## src/rtl/hamming_secded_decoder.sv

```systemverilog
// -----------------------------------------------------------------------------
// hamming_secded_decoder
//
// Serial-input decoder for the (16,11) extended Hamming SECDED code, even
// parity. Codeword bits arrive LSB first (bit 0 = overall parity, bits 1/2/4/8
// = check bits, remaining positions = data). The syndrome and overall parity
// are accumulated bit by bit. The completed word is captured into an
// evaluation stage, then corrected or flagged and loaded into a
// valid/ready-qualified output register one clock later.
//
// Ports
//   clk         system clock, rising edge
//   rst_n       asynchronous active-low reset
//   datain      serial codeword bit
//   din_valid   datain is sampled on this edge
//   data_out    corrected 11-bit data word
//   out_valid   data_out / err_single / err_double / syndrome are valid
//   out_ready   consumer accepts the word when out_valid && out_ready
//   err_single  single-bit error was corrected
//   err_double  uncorrectable double error detected
//   syndrome    raw syndrome of the held word
//   overrun     one-cycle pulse: a completed word was dropped
// -----------------------------------------------------------------------------
module hamming_secded_decoder (
   input  logic        clk,
   input  logic        rst_n,
   input  logic        datain,
   input  logic        din_valid,
   output logic [10:0] data_out,
   output logic        out_valid,
   input  logic        out_ready,
   output logic        err_single,
   output logic        err_double,
   output logic [3:0]  syndrome,
   output logic        overrun
);

   // Codeword positions of data_out[0] .. data_out[10].
   localparam logic [3:0] DATA_POS [0:10] = '{4'd3, 4'd5, 4'd6, 4'd7, 4'd9,
                                              4'd10, 4'd11, 4'd12, 4'd13,
                                              4'd14, 4'd15};

   // Receive state. Only data positions are stored: the check bits contribute
   // through the syndrome and parity accumulators and are never extracted.
   logic [3:0]  cnt_q,     cnt_d;
   logic [3:0]  syn_q,     syn_d;
   logic        par_q,     par_d;
   logic [10:0] rx_data_q, rx_data_d;

   // Evaluation stage, separate from the receive state so that the next word
   // can start on the edge right after bit 15.
   logic        ev_valid_q, ev_valid_d;
   logic [10:0] ev_data_q,  ev_data_d;
   logic [3:0]  ev_syn_q,   ev_syn_d;
   logic        ev_par_q,   ev_par_d;

   // Output register.
   logic [10:0] data_out_q;
   logic        out_valid_q, err_single_q, err_double_q, overrun_q;
   logic [3:0]  syndrome_q;

   logic [10:0] merged;
   logic [3:0]  syn_new;
   logic        par_new;
   logic [10:0] fixed_data;
   logic        load;

   always_comb begin
      // NOTE: every variable gets a default first, so no path can infer a latch.
      merged = rx_data_q;
      for (int j = 0; j < 11; j++) begin
         if (cnt_q == DATA_POS[j]) merged[j] = datain;
      end
      syn_new = syn_q ^ ({4{datain}} & cnt_q);
      par_new = par_q ^ datain;

      cnt_d      = cnt_q;
      syn_d      = syn_q;
      par_d      = par_q;
      rx_data_d  = rx_data_q;
      ev_valid_d = 1'b0;
      ev_data_d  = ev_data_q;
      ev_syn_d   = ev_syn_q;
      ev_par_d   = ev_par_q;

      if (din_valid) begin
         cnt_d = cnt_q + 4'd1;            // wraps 15 -> 0
         if (cnt_q == 4'd15) begin
            ev_valid_d = 1'b1;
            ev_data_d  = merged;
            ev_syn_d   = syn_new;
            ev_par_d   = par_new;
            syn_d      = 4'd0;
            par_d      = 1'b0;
            rx_data_d  = '0;
         end else begin
            syn_d     = syn_new;
            par_d     = par_new;
            rx_data_d = merged;
         end
      end
   end

   // Odd overall parity means a single error at position ev_syn_q; only data
   // positions need flipping since check bits are not part of data_out.
   always_comb begin
      fixed_data = ev_data_q;
      for (int j = 0; j < 11; j++) begin
         if (ev_par_q && (ev_syn_q == DATA_POS[j])) fixed_data[j] = ~ev_data_q[j];
      end
   end

   // A completed word may load when the register is empty or being consumed.
   assign load = ev_valid_q && (!out_valid_q || out_ready);

   always_ff @(posedge clk or negedge rst_n) begin
      // NOTE: all storage, including the data holding registers, is reset so a
      // partial word or a held word never survives reset.
      if (!rst_n) begin
         cnt_q        <= 4'd0;
         syn_q        <= 4'd0;
         par_q        <= 1'b0;
         rx_data_q    <= '0;
         ev_valid_q   <= 1'b0;
         ev_data_q    <= '0;
         ev_syn_q     <= 4'd0;
         ev_par_q     <= 1'b0;
         data_out_q   <= '0;
         out_valid_q  <= 1'b0;
         err_single_q <= 1'b0;
         err_double_q <= 1'b0;
         syndrome_q   <= 4'd0;
         overrun_q    <= 1'b0;
      end else begin
         // NOTE: non-blocking assignments so every register samples pre-edge values.
         cnt_q      <= cnt_d;
         syn_q      <= syn_d;
         par_q      <= par_d;
         rx_data_q  <= rx_data_d;
         ev_valid_q <= ev_valid_d;
         ev_data_q  <= ev_data_d;
         ev_syn_q   <= ev_syn_d;
         ev_par_q   <= ev_par_d;
         overrun_q  <= ev_valid_q && !load;
         if (load) begin
            data_out_q   <= fixed_data;
            err_single_q <= ev_par_q;
            err_double_q <= !ev_par_q && (ev_syn_q != 4'd0);
            syndrome_q   <= ev_syn_q;
            out_valid_q  <= 1'b1;
         end else if (out_ready) begin
            out_valid_q  <= 1'b0;
         end
      end
   end

   assign data_out   = data_out_q;
   assign out_valid  = out_valid_q;
   assign err_single = err_single_q;
   assign err_double = err_double_q;
   assign syndrome   = syndrome_q;
   assign overrun    = overrun_q;

endmodule

```

## config.mk

```make
export PLATFORM = ihp-sg13g2
export DESIGN_NAME = hamming_secded_decoder
export DESIGN_NICKNAME = d
export VERILOG_FILES = /design/src/rtl/hamming_secded_decoder.sv
export SDC_FILE = /design/constraint.sdc
export NUM_CORES = 1
export LEC_CHECK = 0
export BUFFER_PORTS_ARGS = -buffer_cell sg13g2_buf_2
export CAP_MARGIN = 10
export CORE_MARGIN = 25
export CORE_UTILIZATION = 45
export DETAILED_ROUTE_END_ITERATION = 7
export SYNTH_ARGS = -nofsm -noshare
export SYNTH_HDL_FRONTEND = slang
export SYNTH_SLANG_ARGS = --single-unit
```

## constraint.sdc

```tcl
create_clock -name clk -period 1.8 [get_ports clk]
set_input_delay 0 -clock clk [delete_from_list [all_inputs] [get_ports clk]]
set_output_delay 0 -clock clk [all_outputs]
set_load 0.01 [all_outputs]
```

==> metrics.txt, run 1 <==
part of the power in registers 65.0%; RR Endpoint rx_data_q[7]; r2r setup slk 0.49 ns; crit path time final 1.31 ns; Sw Share 24.5%; Yosys top cell by area dfrbpq_1; Total GRT Usage 4.39%; FF+latch area 2690 µm²; Post-Synthesis Cells 260; Psw 0.954 mW; total number of vias 1,889; Rows 26; WL per Instance 23.2 µm; syn_nets 265; Post-Layout Cell Count 307; period utilization 72.5%; # Taps 0; Hold Crit Depth 3; Setup TNS Final 0 ns; crit end category flip-flop; outcome complete, no violations; htree depth 3; CTS Buf Count 9; leakage 332 nW; reg2reg start cnt_q[2]; Max VDD drop 0.00696 V; core area 10,100 µm²; fmax 766 MHz; Crit. Startpoint cnt_q[2]; CP required 1.92 ns; Slowest-stage cell, CP o21ai_1; Post-Syn Area 4820 µm²; P&R area growth vs syn 6.62%; max-slew violations 0; clock latency at the later pin of the worst-skew pair 0.24 ns; Cell Pwr Density 757 nW/µm²; largest net degree at the start of global routing 9; area occupied by multi-input gates 1830 µm²; Internal 2.94 mW; CTS root buf buf_4; Worst path max stage delay 0.32 ns; HP Start datain; max-fanout violation count 0; CP arrival 1.43 ns; clock share of power 11.2%; Synth Register Bits 55; Hold-fix buffers, CTS 2; Synth cell types 25; final instance area 5140 µm²; pre-CTS setup slack 0.529 ns; max capacitance violation total 0; number of global-route vias before repair 1,969; Bufs on Longest Clock Path 2; critical path buffer and inverter count 2; NumNets Final 313; RSZ-0062 raised after global routing false; FF-to-FF path depth 6; Yosys warnings 1; GPL Wtd Cong 0.491; worst-path fanout max 8; 1st-iter DRT viols 162; final setup vio count 0; clk sinks 55; Top delay family on crit path buffers and inverters; final core utilization 50.9%; post-synth top area share 55.9%; Hold EP ev_data_q[10]; most used cell, CP buf_1; DRT Wirelength 7120 µm; Detail Route Antenna Nets 0; total grt overflow 0; First-pass DRT Iterations 4; Gate power share 23.8%; # placed instances 295; number of gates resized after cts 0; residual DRC count 0; PortBufs 23; first-pass GRT wire length 11,800 µm; Worst Tran Pin Value 0.344 ns; Final Hold Slack 0.0695 ns; postcts setup bufs 0; Max-slew headroom 86.3%; number of antenna violations at the first check in global routing 0; share of cells above drive strength 1 12.7%; Ports 24; fillcell total 569; Avg Vias per Cell 6.15; die area 23,600 µm²; post-DP HPWL 5610 µm; Initial Util 47.8%; CTS tree done; Startpoint Class flip-flop; Fin. Hold Viols 0; diode count 0; commonest register cell after synthesis dfrbpq_1; Seq/Total Area, Yosys 55.9%; Clock transition at path regs 0.05 ns; Die Y-Extent 154 µm; top cells by area, synth dfrbpq_1, o21ai_1, nand2b_1; DP Area 4970 µm²; critical-path cell list buf_1 -> nand2_2 -> o21ai_1 -> buf_1 -> a21oi_1 -> nand2b_1; Post-Syn Area per Cell 18.5 µm²; Setup Skew 0.00706 ns; die outline width 154 µm; fin worst setup slack 0.495 ns; crit path kind reg -> reg; total power 3.89 mW; worst min path class in -> reg
[how the worst max path moves through the flow]
stage / to / slack [ns] / depth (start not counted)
finish: rx_data_q[7] / 0.49 / 6
global route: rx_data_q[7] / 0.39 / 6
CTS: rx_data_q[7] / 0.51 / 6
detailed placement: rx_data_q[7] / 0.53 / 6
global placement: rx_data_q[6] / 0.53 / 6
floorplan: ev_data_q[6] / 0.89 / 7
[per-layer routing]
metal / routed length, µm / global-route usage [%] / vias up / part of all wire (%)
Metal1: - / - / 1006 / -
Metal5: 0 / 0 / - / 0
Metal4: 188 / 0 / 0 / 2.6
Metal3: 3210 / 6.86 / 33 / 45
Metal2: 3720 / 11.2 / 850 / 52
[registers in the layout (all words and copies together) (netlist names), 4 cells and up]
| register | cells |
|---|---|
| ev_syn_q | 4 |
| syndrome | 4 |
| data_out | 11 |
| ev_data_q | 11 |
| syn_q | 4 |
| cnt_q | 4 |
| rx_data_q | 10 |
[cells by family (layout without fill, tap and decap cells)]
kind of cell | count (synthesis) | count (layout) | synth area share, %
simple gates | 95 | 95 | 16.8
compound gates | 62 | 62 | 12.9
flops | 55 | 55 | 55.9
buf+inv | 22 | 69 | 6.13
xor+xnor | 20 | 20 | 6.02
mux | 6 | 6 | 2.26
[final cells by class]
cell class | count | share of cell area, %
multi-input combinational | 183 | 35.6
timing repair buffer | 53 | 8.68
inverter | 6 | 0.635
clock inverter | 1 | 0.106
clock buffer | 9 | 2.54
sequential | 55 | 52.4
[power by group through the flow]
stage / Combinational, mW / Sequential [mW] / Clock [mW]
2_1_floorplan: 0.712 / 2.53 / 0
3_3_place_gp: 0.928 / 2.55 / 0
3_5_place_dp: 0.930 / 2.56 / 0
4_1_cts: 0.940 / 2.54 / 0.451
5_1_grt: 1.05 / 2.57 / 0.498
6_report: 0.925 / 2.53 / 0.436
[layout by cell type, fill, tap and decap left out]
| master | count |
|---|---|
| nor3_1 | 5 |
| nor4_1 | 2 |
| buf_2 | 24 |
| nand4_1 | 3 |
| xnor2_1 | 14 |
| inv_1 | 7 |
| a21oi_1 | 13 |
| nand2_2 | 1 |
| buf_4 | 9 |
| buf_1 | 27 |
| o21ai_1 | 35 |
| dfrbpq_1 | 55 |
| a21o_1 | 10 |
| nor2_1 | 11 |
| nand3_1 | 9 |
| xor2_1 | 6 |
| nand2_1 | 28 |
| and2_2 | 1 |
| nor2b_1 | 4 |
| mux2_1 | 6 |
| dlygate4sd3_1 | 2 |
| a21oi_2 | 4 |
| nand2b_1 | 29 |
| nand3b_1 | 2 |
[worst min-delay path, delay by kind of cell]
family / cells / cell delay (ns)
buffers and inverters: 2 / 0.20
AOI/OAI and AO/OA: 1 / 0.08
[synth_stat cells (all sizes together) (3+ instances only)]
cell type  instances
a21o              10
a21oi             17
buf               16
dfrbpq            55
inv                6
mux2               6
nand2             29
nand2b            29
nand3              9
nand4              3
nor2              11
nor2b              4
nor3               5
o21ai             35
xnor2             14
xor2               6
Note: power is estimated with default switching activity, not from simulation.
==> run 2, diff against run 1 <==
--- a/config.mk
+++ b/config.mk
@@ -5,11 +5,13 @@
 export SDC_FILE = /design/constraint.sdc
 export NUM_CORES = 1
 export LEC_CHECK = 0
+export ABC_AREA = 1
 export BUFFER_PORTS_ARGS = -buffer_cell sg13g2_buf_2
 export CAP_MARGIN = 10
 export CORE_MARGIN = 25
 export CORE_UTILIZATION = 45
 export DETAILED_ROUTE_END_ITERATION = 7
+export PLACE_DENSITY = 0.67
 export SYNTH_ARGS = -nofsm -noshare
 export SYNTH_HDL_FRONTEND = slang
 export SYNTH_SLANG_ARGS = --single-unit
==> constraint.sdc (replaced) <==
create_clock -name clk -period 1.1 [get_ports clk]
set_input_delay 0 -clock clk [delete_from_list [all_inputs] [get_ports clk]]
set_output_delay 0 -clock clk [all_outputs]
set_load 0.01 [all_outputs]
==> run 2 against run 1 <==
  * Synthesized cell count grew 29%
  * Clock power rose by 60%
  * Critical endpoint is now rx_data_q[3]
  * Total power is 67% higher
  * Critical path depth unchanged
  * Highest routed layer unchanged
  * Critical path type unchanged
  * Count of clock-buffer cells in the layout is the same
  * Largest cell class unchanged
  * Register-to-register slack got worse by 0.40 ns
==> metrics.txt, run 2 <==
pre-CTS setup slack 0.0774 ns; 1st-iter DRT viols 66; post-DP HPWL 6050 µm; worst min path class in -> reg; Ports 24; CTS root buf buf_4; Post-Syn Area 4940 µm²; Setup Skew 0.00620 ns; largest net degree at the start of global routing 9; core area 10,600 µm²; crit end category flip-flop; final core utilization 51.0%; fin worst setup slack 0.0921 ns; count leader, synth nand2_1; final setup vio count 0; Post-Synthesis Cells 335; Die Y-Extent 155 µm; clock latency at the later pin of the worst-skew pair 0.23 ns; number of antenna violations at the first check in global routing 0; FF+latch area 2700 µm²; Synth cell types 23; crit path time final 1.01 ns; fillcell total 638; RSZ-0062 raised after global routing false; Fin. Hold Viols 0; Rows 27; top cells by area, synth dfrbpq_1, nand2_1, nand3_1; syn_nets 340; Synth Register Bits 55; fmax 992 MHz; First-pass DRT Iterations 4; leakage 343 nW; die area 24,000 µm²; top post-synthesis cells by count nand2_1, dfrbpq_1, nand3_1; GPL Wtd Cong 0.508; die outline width 155 µm; NumNets Final 392; CP required 1.21 ns; residual DRC count 0; critical-path cell list inv_1 -> nor2_1 -> nand2_1 -> nand2b_1 -> nand3_1 -> nand2_1; CP arrival 1.12 ns; Worst Tran Pin Value 0.274 ns; # Taps 0; area occupied by multi-input gates 1900 µm²; Post-Layout Cell Count 386; DRT Wirelength 7710 µm; # placed instances 372; Max-slew headroom 89.1%; diode count 0; clk sinks 55; Total GRT Usage 4.61%; Bufs on Longest Clock Path 2; period utilization 91.6%; Yosys top cell by area dfrbpq_1; PortBufs 23; post-synth top area share 54.6%; commonest cells after routing, fill and taps aside nand2_1, dfrbpq_1, nand3_1; share of cells above drive strength 1 12.7%; WL per Instance 20.0 µm; Seq/Total Area, Yosys 54.6%; Detail Route Antenna Nets 0; Setup TNS Final 0 ns; crit path kind reg -> reg; first-pass GRT wire length 12,800 µm; most used cell, CP nand2_1; commonest non-fill, non-tap cell in the layout nand2_1; max capacitance violation total 0; Clock transition at path regs 0.05 ns; Slowest-stage cell, CP nor2_1; max-fanout violation count 0; CTS Buf Count 9; CTS tree done; total number of vias 2,194; outcome complete, no violations; Initial Util 46.5%; Max VDD drop 0.0125 V; Cell Pwr Density 1200 nW/µm²; Worst path max stage delay 0.23 ns; number of global-route vias before repair 2,291; max-slew violations 0; Yosys warnings 1; Startpoint Class flip-flop; worst-path fanout max 6; commonest register cell after synthesis dfrbpq_1; total grt overflow 0; htree depth 3; P&R area growth vs syn 9.70%; Post-Syn Area per Cell 14.7 µm²; Avg Vias per Cell 5.68
-- run 2: cell count changes in the layout (fill, tap and decap cells not counted), moves of 5 or more --
cell	delta
a21o_1	-9
buf_1	-10
buf_2	+6
inv_1	+34
mux2_1	-6
nand2_1	+82
nand2b_1	-25
nand3_1	+43
nor2_1	+8
nor3_1	-5
o21ai_1	-23
xnor2_1	-9
-- run 2: logic make-up after synthesis --
group / after synthesis / synth area share (%)
and+or+nand+nor: 194 / 31.1
AOI/OAI and AO/OA: 27 / 5.29
buffers and inverters: 52 / 7.02
xor gates and xnor gates: 7 / 2.06
DFF: 55 / 54.6
-- run 2: area by class of cell --
type                            instances  area share (%)
Clock buffer                            9            2.41
Timing Repair Buffer                   50            8.20
Sequential cell                        55            49.8
Clock inverter                          1           0.100
Inverter                               43            4.49
Multi-Input combinational cell        228            35.0
-- run 2: power by group --
part / internal, mW / total [mW] / switching [mW]
registers: 3.77 / 4.07 / 0.305
clock network: 0.304 / 0.697 / 0.392
logic: 0.659 / 1.71 / 1.05
total: 4.73 / 6.48 / 1.75
-- run 2: per-layer routing --
metal / vias up / wire length, µm / GRT usage, %
Metal5: - / 0 / 0
Metal4: 0 / 83 / 0
Metal3: 21 / 3830 / 8.37
Metal2: 975 / 3800 / 10.2
Metal1: 1198 / - / -
-- run 2: per-stage QoR --
step	power [mW]	area (µm²)	hold slack [ns]
floorplan	5.24	4940	0.0970
global placement	5.79	5220	0.208
detailed placement	5.83	5220	0.215
CTS	6.53	5410	0.0155
global route	6.91	5420	0.0456
finish	6.48	5420	0.0210
-- run 2: timing repair --
item                                   in CTS  in global routing
hold buffers                                3                  0
setup endpoints to repair                   0                 15
endpoints found under the hold margin      11                  0
setup buffers                               0                  1
resized for setup                           0                  1
-- run 2: final timing paths --
path,from,end,slack [ns],cells past startpoint
max,cnt_q[2],rx_data_q[3],0.09,6
min,datain,ev_data_q[10],0.02,3
max reg2reg,cnt_q[2],rx_data_q[3],0.09,6
min reg2reg,data_out[9],data_out[9],0.30,2
max in group asynchronous,rst_n,syndrome[0],0.33,4
min in group asynchronous,rst_n,cnt_q[0],0.35,2
-- run 2: worst max-delay path, delay by kind of cell (launching register included) --
family        cells  cell delay (ns)
flops             1             0.21
simple gates      5             0.59
buf+inv           1             0.09
==> run 3, diff against run 2 <==
--- a/config.mk
+++ b/config.mk
@@ -6,12 +6,12 @@
 export NUM_CORES = 1
 export LEC_CHECK = 0
 export ABC_AREA = 1
-export BUFFER_PORTS_ARGS = -buffer_cell sg13g2_buf_2
 export CAP_MARGIN = 10
 export CORE_MARGIN = 25
 export CORE_UTILIZATION = 45
 export DETAILED_ROUTE_END_ITERATION = 7
-export PLACE_DENSITY = 0.67
+export DONT_BUFFER_PORTS = 1
+export GPL_ROUTABILITY_DRIVEN = 0
 export SYNTH_ARGS = -nofsm -noshare
 export SYNTH_HDL_FRONTEND = slang
 export SYNTH_SLANG_ARGS = --single-unit
==> run 3 against run 2 <==
  * The flow now finishes with violations (fanout limit)
  * Die area stayed put
  * Total power is 1.8% lower
  * Maximum frequency is 0.84% higher
  * Sequential cell count stayed put
  * Routed wire length is 2.7% lower
  * Register-to-register slack hardly changed
  * Count of clock-buffer cells in the layout stayed put
  * Utilization is 1.9 points lower
  * Via count is 2.3% lower
  * Critical endpoint is now ev_data_q[6]
==> metrics.txt, run 3 (same netlist as run 2, synthesis figures left out) <==
Hold Crit Depth 4; reg2reg start cnt_q[3]; largest net degree at the start of global routing 56; period utilization 90.9%; Setup Skew 0.00309 ns; die area 24,000 µm²; clock latency at the later pin of the worst-skew pair 0.23 ns; total power 6.37 mW; DP Area 4930 µm²; share of cells above drive strength 1 6.41%; DRT Wirelength 7500 µm; RR Endpoint ev_data_q[6]; total grt overflow 0; CP arrival 1.12 ns; final instance area 5220 µm²; # Taps 0; commonest cells after routing, fill and taps aside nand2_1, dfrbpq_1, nand3_1; FF-to-FF path depth 7; final core utilization 49.1%; Worst Tran Pin Value 0.256 ns; total number of vias 2,144; post-DP HPWL 5570 µm; Crit. Startpoint cnt_q[3]; WL per Instance 20.9 µm; CP required 1.22 ns; Initial Util 46.5%; final setup vio count 0; P&R area growth vs syn 5.69%; core area 10,600 µm²; Bufs on Longest Clock Path 2; diode count 0; Clock transition at path regs 0.05 ns; Startpoint Class flip-flop; htree depth 3; number of antenna violations at the first check in global routing 0; CTS Buf Count 9; HP Start datain; Detail Route Antenna Nets 0; Setup TNS Final 0 ns; 1st-iter DRT viols 150; Fin. Hold Viols 0; Ports 24; residual DRC count 0; r2r setup slk 0.10 ns; Die Y-Extent 155 µm; fillcell total 631; Hold EP ev_syn_q[0]; first-pass GRT wire length 12,500 µm; Total GRT Usage 4.57%; Max-slew headroom 89.8%; CTS tree done; PortBufs 0; crit path kind reg -> reg; Max VDD drop 0.0137 V; worst min path class in -> reg; number of global-route vias before repair 2,161; max-fanout violation count 1; Cell Pwr Density 1220 nW/µm²; crit path time final 0.999 ns; commonest non-fill, non-tap cell in the layout nand2_1; Post-Layout Cell Count 359; Rows 27; crit end category flip-flop; violated checks fanout limit; die outline width 155 µm; max capacitance violation total 0; clk sinks 55; leakage 359 nW; NumNets Final 365; Avg Vias per Cell 5.97; First-pass DRT Iterations 4; # placed instances 339; outcome finished, violations left; max-slew violations 0; CTS root buf buf_4; worst-path fanout max 8; RSZ-0062 raised after global routing false; fmax 1000 MHz
## run 3: cell count changes in the layout (fill, tap and decap cells not counted), sizes merged
cell / change
dlygate4sd2: +1
buf: -28
## run 3: worst max-delay path, stage by stage (launching register included)
cell and delay [ns]:
dfrbpq_1 0.24, nand2_2 0.10, inv_2 0.08, nand2_2 0.10
inv_2 0.06, buf_2 0.13, nand3_1 0.14, nand2_1 0.05
## run 3: worst max-delay path by stage
stage | to | cells past startpoint | slack (ns)
2_1_floorplan | ev_data_q[5] | 7 | 0.27
6_report | ev_data_q[6] | 7 | 0.10
4_1_cts | ev_data_q[6] | 8 | 0.03
3_5_place_dp | ev_data_q[6] | 7 | 0.08
5_1_grt | ev_data_q[6] | 7 | 0.003
3_3_place_gp | ev_data_q[3] | 7 | 0.14
## run 3: area by class of cell
type	instances	area [µm²]	share of cell area [%]
Timing Repair Buffer	23	241	4.62
Sequential cell	55	2700	51.7
Clock inverter	1	5.44	0.104
Inverter	43	243	4.66
Multi-Input combinational cell	228	1900	36.4
Clock buffer	9	131	2.50
## run 3: routing by layer
layer | GRT usage (%) | vias to the layer above | wire length (µm)
Metal4 | 0 | 2 | 142
Metal1 | - | 1145 | -
Metal3 | 7.65 | 39 | 3580
Metal2 | 11.0 | 958 | 3780
Metal5 | 0 | - | 0
## run 3: through the flow
stage	setup slack, ns	hold WS, ns
5_1_grt	0.00332	0.0357
4_1_cts	0.0307	-0.116
6_report	0.101	0.0259
3_5_place_dp	0.0830	0.0835
3_3_place_gp	0.135	0.0852
2_1_floorplan	0.272	0.0970
## run 3: what timing repair did
item | CTS | global route
endpoints found under the hold margin | 70 | 55
gates resized for setup | 0 | 4
setup endpoints to repair | 0 | 10
hold buffers | 3 | 2
setup buffers | 0 | 5
## run 3: where the power goes
group          total, mW  internal [mW]  switching (mW)
Combinational       1.49          0.556           0.937
Clock              0.712          0.305           0.407
Sequential          4.16           3.77           0.387
Total               6.37           4.63            1.73
